--- config.mk ---
export PLATFORM = ihp-sg13g2
export DESIGN_NAME = frame_receiver
export DESIGN_NICKNAME = d
export VERILOG_FILES = /design/src/rtl/frame_receiver.sv
export SDC_FILE = /design/constraint.sdc
export NUM_CORES = 1
export LEC_CHECK = 0
export BUFFER_PORTS_ARGS = -buffer_cell sg13g2_buf_2
export CAP_MARGIN = 10
export CORE_ASPECT_RATIO = 0.7
export CORE_MARGIN = 30
export CORE_UTILIZATION = 35
export DETAILED_ROUTE_END_ITERATION = 10
export HOLD_SLACK_MARGIN = 0.05
export SYNTH_ARGS = -nofsm -noshare
export SYNTH_HDL_FRONTEND = slang
export SYNTH_SLANG_ARGS = --single-unit
--- constraint.sdc ---
create_clock -name clk_9600 -period 1.4 [get_ports clk_9600]
set_input_delay 0.21 -clock clk_9600 [delete_from_list [all_inputs] [get_ports clk_9600]]
set_output_delay 0.21 -clock clk_9600 [all_outputs]
set_load 0.005 [all_outputs]
--- src/rtl/frame_receiver.sv ---
// Receives an 8-byte status frame: resynchronises on CR LF, checks the fixed bytes and latches good frames.
// Optional inter-byte timeout enabled by defining FRAME_TIMEOUT_EN.
module frame_receiver #(
    parameter int unsigned TIMEOUT_CYCLES = 64,
    parameter int unsigned CNT_W          = 8
) (
    input  logic             clk_9600,
    input  logic             reset,
    input  logic             rx_valid,
    input  logic [7:0]       rx_data,
    output logic [7:0]       speed,
    output logic [7:0]       distance,
    output logic             direction,
    output logic [1:0]       degree_class,
    output logic             frame_valid,
    output logic             frame_error,
    output logic [CNT_W-1:0] frame_count,
    output logic [CNT_W-1:0] error_count,
    output logic             synced,
    output logic [1:0]       state_dbg
);

    // rx_valid is a one-cycle strobe with no back-pressure: every strobed byte is consumed on that edge.
    typedef enum logic [1:0] {HUNT = 2'd0, GOT_CR = 2'd1, DATA = 2'd2} state_t;

    localparam logic [7:0] CR = 8'h0D;
    localparam logic [7:0] LF = 8'h0A;

    if (TIMEOUT_CYCLES < 1 || CNT_W < 1) begin : g_cfg_check
        $error("frame_receiver: TIMEOUT_CYCLES and CNT_W must be at least 1");
    end

    state_t           state, state_n;
    logic [2:0]       idx, idx_n;
    logic [7:0]       sh_speed, sh_speed_n, sh_dist, sh_dist_n;
    logic             sh_dir, sh_dir_n;
    logic [1:0]       sh_deg, sh_deg_n;
    logic [7:0]       speed_n, distance_n;
    logic             direction_n, fv_n, fe_n, byte_ok, abort;
    logic [1:0]       degree_n;
    logic [CNT_W-1:0] fc_n, ec_n;

`ifdef FRAME_TIMEOUT_EN
    localparam int unsigned TMO_W = $clog2(TIMEOUT_CYCLES + 1);
    logic [TMO_W-1:0] tmo_cnt, tmo_cnt_n;
`endif

    always_comb begin
        byte_ok = 1'b0;
        case (idx)
            3'd0, 3'd1:       byte_ok = 1'b1;
            3'd2:             byte_ok = !rx_data[7] && (rx_data[3:0] == 4'hA);
            3'd3, 3'd4, 3'd5: byte_ok = (rx_data == 8'h00);
            3'd6:             byte_ok = (rx_data == CR);
            default:          byte_ok = (rx_data == LF);
        endcase
    end

    always_comb begin
        state_n     = state;
        idx_n       = idx;
        sh_speed_n  = sh_speed;
        sh_dist_n   = sh_dist;
        sh_dir_n    = sh_dir;
        sh_deg_n    = sh_deg;
        speed_n     = speed;
        distance_n  = distance;
        direction_n = direction;
        degree_n    = degree_class;
        fv_n        = 1'b0;
        fe_n        = 1'b0;
        fc_n        = frame_count;
        ec_n        = error_count;
        abort       = 1'b0;
`ifdef FRAME_TIMEOUT_EN
        tmo_cnt_n   = '0;
`endif
        case (state)
            HUNT: begin
                if (rx_valid && rx_data == CR) state_n = GOT_CR;
            end
            GOT_CR: begin
                if (rx_valid) begin
                    if (rx_data == LF) begin
                        state_n = DATA;
                        idx_n   = 3'd0;
                    end else if (rx_data != CR) begin
                        state_n = HUNT;
                    end
                end
            end
            DATA: begin
                if (rx_valid) begin
                    if (byte_ok) begin
                        case (idx)
                            3'd0:    sh_speed_n = rx_data;
                            3'd1:    sh_dist_n  = rx_data;
                            3'd2: begin
                                sh_dir_n = rx_data[6];
                                sh_deg_n = rx_data[5:4];
                            end
                            default: ;
                        endcase
                        if (idx == 3'd7) begin
                            // The trailing LF also serves as the sync for the next frame.
                            speed_n     = sh_speed;
                            distance_n  = sh_dist;
                            direction_n = sh_dir;
                            degree_n    = sh_deg;
                            fv_n        = 1'b1;
                            fc_n        = frame_count + 1'b1;
                            idx_n       = 3'd0;
                        end else begin
                            idx_n = idx + 3'd1;
                        end
                    end else begin
                        abort   = 1'b1;
                        state_n = (rx_data == CR) ? GOT_CR : HUNT;
                    end
                end
`ifdef FRAME_TIMEOUT_EN
                else if (idx != 3'd0) begin
                    if (tmo_cnt == TMO_W'(TIMEOUT_CYCLES - 1)) begin
                        abort   = 1'b1;
                        state_n = HUNT;
                    end else begin
                        tmo_cnt_n = tmo_cnt + 1'b1;
                    end
                end
`endif
            end
            default: state_n = HUNT;
        endcase
        if (abort) begin
            fe_n       = 1'b1;
            idx_n      = 3'd0;
            sh_speed_n = 8'h00;
            sh_dist_n  = 8'h00;
            sh_dir_n   = 1'b0;
            sh_deg_n   = 2'd0;
            if (error_count != {CNT_W{1'b1}}) ec_n = error_count + 1'b1;
        end
    end

    always_ff @(posedge clk_9600) begin
        if (reset) begin
            state        <= HUNT;
            idx          <= 3'd0;
            sh_speed     <= 8'h00;
            sh_dist      <= 8'h00;
            sh_dir       <= 1'b0;
            sh_deg       <= 2'd0;
            speed        <= 8'h00;
            distance     <= 8'h00;
            direction    <= 1'b0;
            degree_class <= 2'd0;
            frame_valid  <= 1'b0;
            frame_error  <= 1'b0;
            frame_count  <= '0;
            error_count  <= '0;
`ifdef FRAME_TIMEOUT_EN
            tmo_cnt      <= '0;
`endif
        end else begin
            state        <= state_n;
            idx          <= idx_n;
            sh_speed     <= sh_speed_n;
            sh_dist      <= sh_dist_n;
            sh_dir       <= sh_dir_n;
            sh_deg       <= sh_deg_n;
            speed        <= speed_n;
            distance     <= distance_n;
            direction    <= direction_n;
            degree_class <= degree_n;
            frame_valid  <= fv_n;
            frame_error  <= fe_n;
            frame_count  <= fc_n;
            error_count  <= ec_n;
`ifdef FRAME_TIMEOUT_EN
            tmo_cnt      <= tmo_cnt_n;
`endif
        end
    end

    assign synced    = (state == DATA);
    assign state_dbg = state;

endmodule

==> results of run 1 <==
==> synthesized netlist by cell type (6+ instances only) <==
cell      instances  area, um^2
a21oi_1          30         272
a221oi_1         11         160
buf_1            17         123
dfrbpq_1         61        2990
inv_1            14        76.2
mux2_1           13         236
nand2_1          56         406
nand2b_1         13         118
nor2_1           19         138
nor2b_1          15         136
nor3_1           15         136
nor4_1           10         109
nor4_2            6         131
==> flip-flops by register name, summed over array words and instances (netlist names) <==
register and cells:
frame_error 1, sh_dist 8, sh_deg 2, degree_class 2, distance 8, state_dbg 2
frame_valid 1, direction 1, frame_count 8, sh_dir 1, speed 8, error_count 8
idx 3, sh_speed 8
==> power groups by stage <==
| stage | registers [mW] | logic, mW | clock network, mW |
|---|---|---|---|
| after floorplan | 2.38 | 0.0427 | 0 |
| after global placement | 2.38 | 0.0768 | 0 |
| after detailed placement | 2.38 | 0.0780 | 0 |
| after CTS | 2.36 | 0.0783 | 2.39 |
| after global routing | 2.36 | 0.0933 | 2.45 |
| final | 2.36 | 0.0810 | 2.35 |
==> worst reg2reg max path, delay by kind of cell (launching register included) <==
family                 cells  stage delay (ps)
AO/OA/AOI/OAI              2              240
buffers and inverters      2              270
flip-flops                 1              180
multiplexers               1              200
AND/OR/NAND/NOR            2              310
==> area by class of cell <==
class,instances,area [um^2],share of cell area (%)
multi-input combinational,234,2400,31.3
tie,61,443,5.76
timing repair buffer,112,1010,13.1
inverter,14,76.2,0.992
clock inverter,3,16.3,0.212
sequential,61,2990,38.9
clock buffer,17,749,9.75
==> per-layer routing <==
metal | track usage [%] | up-vias | wire (um)
Metal5 | 0.0588 | - | 53
Metal4 | 0.0122 | 4 | 207
Metal3 | 7.70 | 57 | 5200
Metal2 | 10.4 | 1162 | 5940
Metal1 | - | 1477 | -
==> cell usage in the layout (no fill, tap or decap), types with 3 or more instances in the layout <==
| cell type | count |
|---|---|
| a21oi_1 | 30 |
| a221oi_1 | 11 |
| buf_1 | 46 |
| buf_16 | 16 |
| buf_2 | 57 |
| buf_4 | 6 |
| buf_8 | 4 |
| dfrbpq_1 | 60 |
| inv_1 | 17 |
| mux2_1 | 13 |
| nand2_1 | 56 |
| nand2b_1 | 13 |
| nand3_1 | 5 |
| nand3b_1 | 5 |
| nand4_1 | 5 |
| nor2_1 | 18 |
| nor2b_1 | 15 |
| nor3_1 | 15 |
| nor4_1 | 9 |
| nor4_2 | 7 |
| o21ai_1 | 5 |
| or2_1 | 3 |
| or3_1 | 4 |
| or4_1 | 3 |
| tiehi | 61 |
| xnor2_1 | 5 |
==> kinds of logic (layout without fill, tap and decap cells) <==
family,count (synthesis),in the layout,share of synthesized area [%]
compound gates,49,49,9.10
other cells,1,61,0.128
buf+inv,35,146,5.30
flops,61,61,52.6
mux,13,13,4.15
xor+xnor,6,6,1.53
simple gates,166,166,27.2
==> metrics by stage <==
stage               TNS, ps  power [mW]  area (um^2)  utilization [%]
floorplan                 0        2.42         6120                -
global placement       -698        2.46         6880             42.9
detailed placement    -1440        2.46         6880             42.9
CTS                       0        4.83         7650             47.6
global route              0        4.91         7690             47.9
finish                    0        4.79         7690             47.9
==> worst max path at each step <==
stage / from / endpoint / slack (ps)
after floorplan: rx_data[4] / sh_dist[3]$_SDFFE_PP0P_ / 60
after global placement: rx_data[4] / frame_count[7]$_SDFFE_PP0P_ / -40
after detailed placement: rx_data[4] / distance[7]$_SDFFE_PP0P_ / -80
after CTS: idx[1]$_SDFFE_PP0P_ / speed[3]$_SDFFE_PP0P_ / 50
after global routing: idx[0]$_SDFFE_PP0P_ / frame_count[7]$_SDFFE_PP0P_ / 20
final: idx[2]$_SDFFE_PP0P_ / error_count[4]$_SDFFE_PP0P_ / 80
==> repair_timing <==
action                                  4_1_cts  5_1_grt
endpoints found under the setup margin        0       24
resized for setup                             0        3
setup buffers                                 0        3
==> metrics.txt, run 1 <==
outcome finished with violations; failing checks fanout limit; WL per Instance 22.7 um; Fill cells a little under 1000; Port Buffer Count 50; placed cells 479; sw frac between 10% and 20%; delay-heaviest family, CP simple AND/OR/NAND/NOR gates; Tapcells 0; period utilization 94.6%; latest clock arrival within the worst-skew pair 300 ps; Setup crit end kind flop; die area ~0.035 mm^2; CTS buffer count 17; Setup Viol. Count Final 0; Root Buffer buf_8; Fmax 755 MHz; drc violations 0; ratio of cells with drive above 1 in the final layout a little under 20%; Tmin final 1320 ps; vias 2700; worst setup margin 75.7 ps; max-fanout violation count 1; slowest CP cell nor4_1; Place WS -77.4 ps; FF-to-FF path depth 7; Leakage 558 nW; Max Transition Viols Final 0; # rows 28; CP Max Fanout 8; Arr. time, crit path 1500 ps; worst r2r dst error_count[4]$_SDFFE_PP0P_; Hold Slack 98.5 ps; initial core utilization 35.4%; cell breakdown of the critical path buf_1, nand3b_1, a21o_1, a21oi_2, buf_8, nor4_1, mux2_1; number of max-cap violations 0; RSZ-0062 raised after global routing no; hpwl dp 9.10 mm; slew margin rel. about nine tenths; worst r2r src idx[2]$_SDFFE_PP0P_; Worst path depth 7; Synth Instances 331; skew final 9.88 ps; total core area 0.0161 mm^2; startpoint class of the critical path flop; WHS Path Cells 2; ANT cells 0; largest net degree at the start of global routing 17; Worst-Margin Slew 277 ps; Via density 5.38; Buf/Inv on CP 2; Area growth syn-to-layout 35.2%; Cell variety after synth 35; total global-route track usage 4.47%; r2r setup slk 80 ps; Layout Cells excl Fill 502; sequential fraction of the synthesis area 52.6%; Syn Std Cell Area around 0.0057 mm^2; Final Hold Viols 0; die height 167 um; H-Tree Depth 4; nets 512; critical path class flop to flop; ys flop type dfrbpq_1; Combinational Power Share under 10%; CTS Buffer Depth 2; CP max stage delay 200 ps; Die X approximately 210 um; total gr overflow 0; VDD IR max roughly 13 mV; WHS Endpoint frame_count[6]$_SDFFE_PP0P_; syn_area_per_cell 17.2 um^2; Post-DRT Antenna Nets 0; Reg power frac roughly 50%; number of DRC markers in iteration 0 88; Routed WL 11.4 mm; Psw 693 uW; CTS tree done; global-route wire length before repair 17.9 mm; flops & latches, synth 61; power per standard cell area 623 mW/mm^2; clock sink total 61; required time of the critical path ~1600 ps; CTS Hold Bufs 0; CTS clock-pin slew for the worst setup and hold paths 30 ps; Int Power 4.09 mW; clock network fraction of design power 49.0%; GP Congestion just under 0.5; Hold Crit Start reset; antenna violations before repair 0; worst hold path type input pin to flop; vias in the first global route between 2000 and 3000; I/O pins 51; Initial DRT Pass Iterations 4; synth warn 1
(Power assumes the default switching activity.)
==> run 2: changes to the inputs <==
Settings changed: ABC_AREA set to 1.
==> run 2 against run 1 <==
  * The run still ends with fanout limit unresolved
  * Final area fell by 6.8%
  * Utilization rose by 0.22 points
  * Synthesized cell count up 3.3%
  * Largest cell class unchanged
  * Largest power group unchanged
  * Highest routed layer is now Metal4
==> metrics.txt, run 2 <==
power per standard cell area 678 mW/mm^2 (+8.9%); ANT cells 0 (unchanged); WL per Instance 20.9 um (-8.1%); post-synth top area share 57.0% (+4.4 points); setup total negative slack 0 ps (unchanged); sequential fraction of the synthesis area 57.0% (+4.4 points); most frequent cells in the layout nor2_1, tiehi, dfrbpq_1, buf_2, a21oi_1; skew final 7.37 ps (-2.50 ps); initial core utilization 35.2% (-0.20 points); Syn Std Cell Area 0.00524 mm^2 (-7.8%); CTS tree done; Initial DRT Pass Iterations 4 (unchanged); vias 2473 (-8.4%); cell breakdown of the critical path nand2_1, inv_1, nand2_2, nor2b_1, nand2_1, nor2b_2, nand3_1, nand2_2, buf_1, xor2_1, nor2_1; startpoint class of the critical path flop; Tapcells 0 (unchanged); CP max stage delay 210 ps (about the same); WL Metal3 4.88 mm (-6.1%); Synth area leaders dfrbpq_1, nor2_1, a21oi_1; number of max-cap violations 0 (unchanged); vias in the first global route 2664 (-8.0%); CTS clock-pin slew for the worst setup and hold paths 30 ps (about the same); GP Congestion 0.488 (-1.1%); Max Transition Viols Final 0 (unchanged); Routed WL 10.5 mm (-7.9%); top cells by instance count after synthesis nor2_1, dfrbpq_1, a21oi_1, inv_1, nand2_1; Via density 4.92 (-8.6%); Fmax 765 MHz (+1.3%); CP Max Fanout 8 (unchanged); Routed Metal4 length 76 um (-63%); Port Buffer Count 50 (unchanged); Arr. time, crit path 1480 ps (-20 ps); Die X 206 um (-2.8%); critical path class flop to flop; slowest CP cell dfrbpq_1; flops & latches, synth 61 (unchanged); Leakage 521 nW (-6.7%); area leader, netlist dfrbpq_1; clock sink total 61 (unchanged); I/O pins 51 (unchanged); max-fanout violation count 1 (unchanged); worst setup margin 92.4 ps (+16.7 ps); total core area 0.0149 mm^2 (-7.2%); Cell variety after synth 23 (-34%); synth warn 1 (unchanged); total gr overflow 0 (unchanged); Root Buffer buf_8; syn_area_per_cell 15.3 um^2 (-11%); drc violations 0 (unchanged); CTS Hold Bufs 0 (unchanged); Final Hold Viols 0 (unchanged); delay-heaviest family, CP simple AND/OR/NAND/NOR gates; die height 162 um (-2.5%); global-route wire length before repair 16.8 mm (-6.6%); antenna violations before repair 0 (unchanged); outcome finished with violations; Post-DRT Antenna Nets 0 (unchanged); Setup Viol. Count Final 0 (unchanged); CTS Buffer Depth 2 (unchanged); failing checks fanout limit; # rows 27 (-3.6%); number of DRC markers in iteration 0 144 (+64%); total global-route track usage 4.46% (-0.014 points); Buf/Inv on CP 2 (unchanged); Setup crit end kind flop; largest net degree at the start of global routing 17 (unchanged); ratio of cells with drive above 1 in the final layout 17.7% (-1.8 points); period utilization 93.4% (-1.2 points); CTS buffer count 17 (unchanged); Area growth syn-to-layout 36.6%; hpwl dp 8.26 mm (-9.3%); commonest non-fill, non-tap cell in the layout nor2_1; VDD IR max 21.0 mV (+66%); Worst-Margin Slew 187 ps (-90.2 ps); Synth Instances 342 (+3.3%); worst hold path type input pin to flop; slew margin rel. 92.5% (+3.6 points); wl on Metal2 5.54 mm (-6.7%); latest clock arrival within the worst-skew pair 290 ps (about the same); ys flop type dfrbpq_1; Tmin final 1310 ps (-16.7 ps); most frequent cell after synthesis nor2_1; Place WS 23.4 ps (+101 ps); Hold Slack 138 ps (+39.7 ps); required time of the critical path 1570 ps (about the same); nets 513 (+0.20%); Fill cells 885 (-9.4%); die area 0.0335 mm^2 (-5.3%); H-Tree Depth 4 (unchanged)
[run 2: cell count changes after synthesis, sizes merged, moves of 5 or more]
cell	previous run	this run
a221oi	11	0
buf	21	12
mux2	13	0
nor2	20	68
o21ai	5	25
nand3	5	11
nor2b	15	10
inv	14	43
a21oi	31	50
nand3b	5	0
nand2	57	37
nor4	16	1
nand2b	13	3
[run 2: metal layers]
| layer | share of wire [%] | global-route usage, % |
|---|---|---|
| Metal2 | 53 | 10.3 |
| Metal3 | 47 | 7.76 |
| Metal4 | 0.72 | 0 |
| Metal5 | 0 | 0 |
[run 2: path summary, 6_finish.rpt]
check / cells after the start / from / end / slack (ps)
max: 11 / error_count[0]$_SDFFE_PP0P_ / error_count[0]$_SDFFE_PP0P_ / 90
min reg2reg: 2 / sh_dist[3]$_SDFFE_PP0P_ / distance[3]$_SDFFE_PP0P_ / 290
max reg2reg: 11 / error_count[0]$_SDFFE_PP0P_ / error_count[0]$_SDFFE_PP0P_ / 90
min: 3 / rx_data[4] / sh_dist[4]$_SDFFE_PP0P_ / 140
[run 2: stage by stage]
stage,power (mW),instances,utilization [%],cell area [um^2]
after floorplan,2.48,402,-,5680
after global placement,2.52,470,42.2,6280
after detailed placement,2.53,470,42.2,6280
after CTS,4.89,490,47.3,7050
after global routing,5.00,503,48.1,7160
final,4.86,503,48.1,7160
[run 2: area by class of cell]
type	instances	area [um^2]	share of cell area [%]
inverters	43	238	3.32
clock buffers	17	749	10.5
repair buffers	93	786	11.0
flip-flops and latches	61	2990	41.8
multi-input cells	225	1940	27.1
clock inverters	3	16.3	0.228
tie cells	61	443	6.18
[run 2: cell families after synthesis]
group	synth area share, %
compound gates	13.0
xor+xnor	1.11
buf+inv	6.19
flops	57.0
other cells	0.138
simple gates	22.6
[run 2: power breakdown]
| part | internal [mW] | switching, mW | total, mW |
|---|---|---|---|
| Clock | 1.71 | 0.634 | 2.35 |
| Combinational | 0.0418 | 0.0902 | 0.132 |
| Sequential | 2.38 | 0.00411 | 2.38 |
| Total | 4.13 | 0.728 | 4.86 |
[run 2: worst register-to-register path, stage delays in order (launching register included)]
cell      delay (ps)
dfrbpq_1         210
nand2_1           90
inv_1             70
nand2_2           80
nor2b_1          100
nand2_1          100
nor2b_2           80
nand3_1          100
nand2_2          100
buf_1            100
xor2_1           110
nor2_1            40
[run 2: timing repair]
item,CTS,global route
gates resized for setup,0,7
endpoints found under the setup margin,0,33
setup buffers,0,13
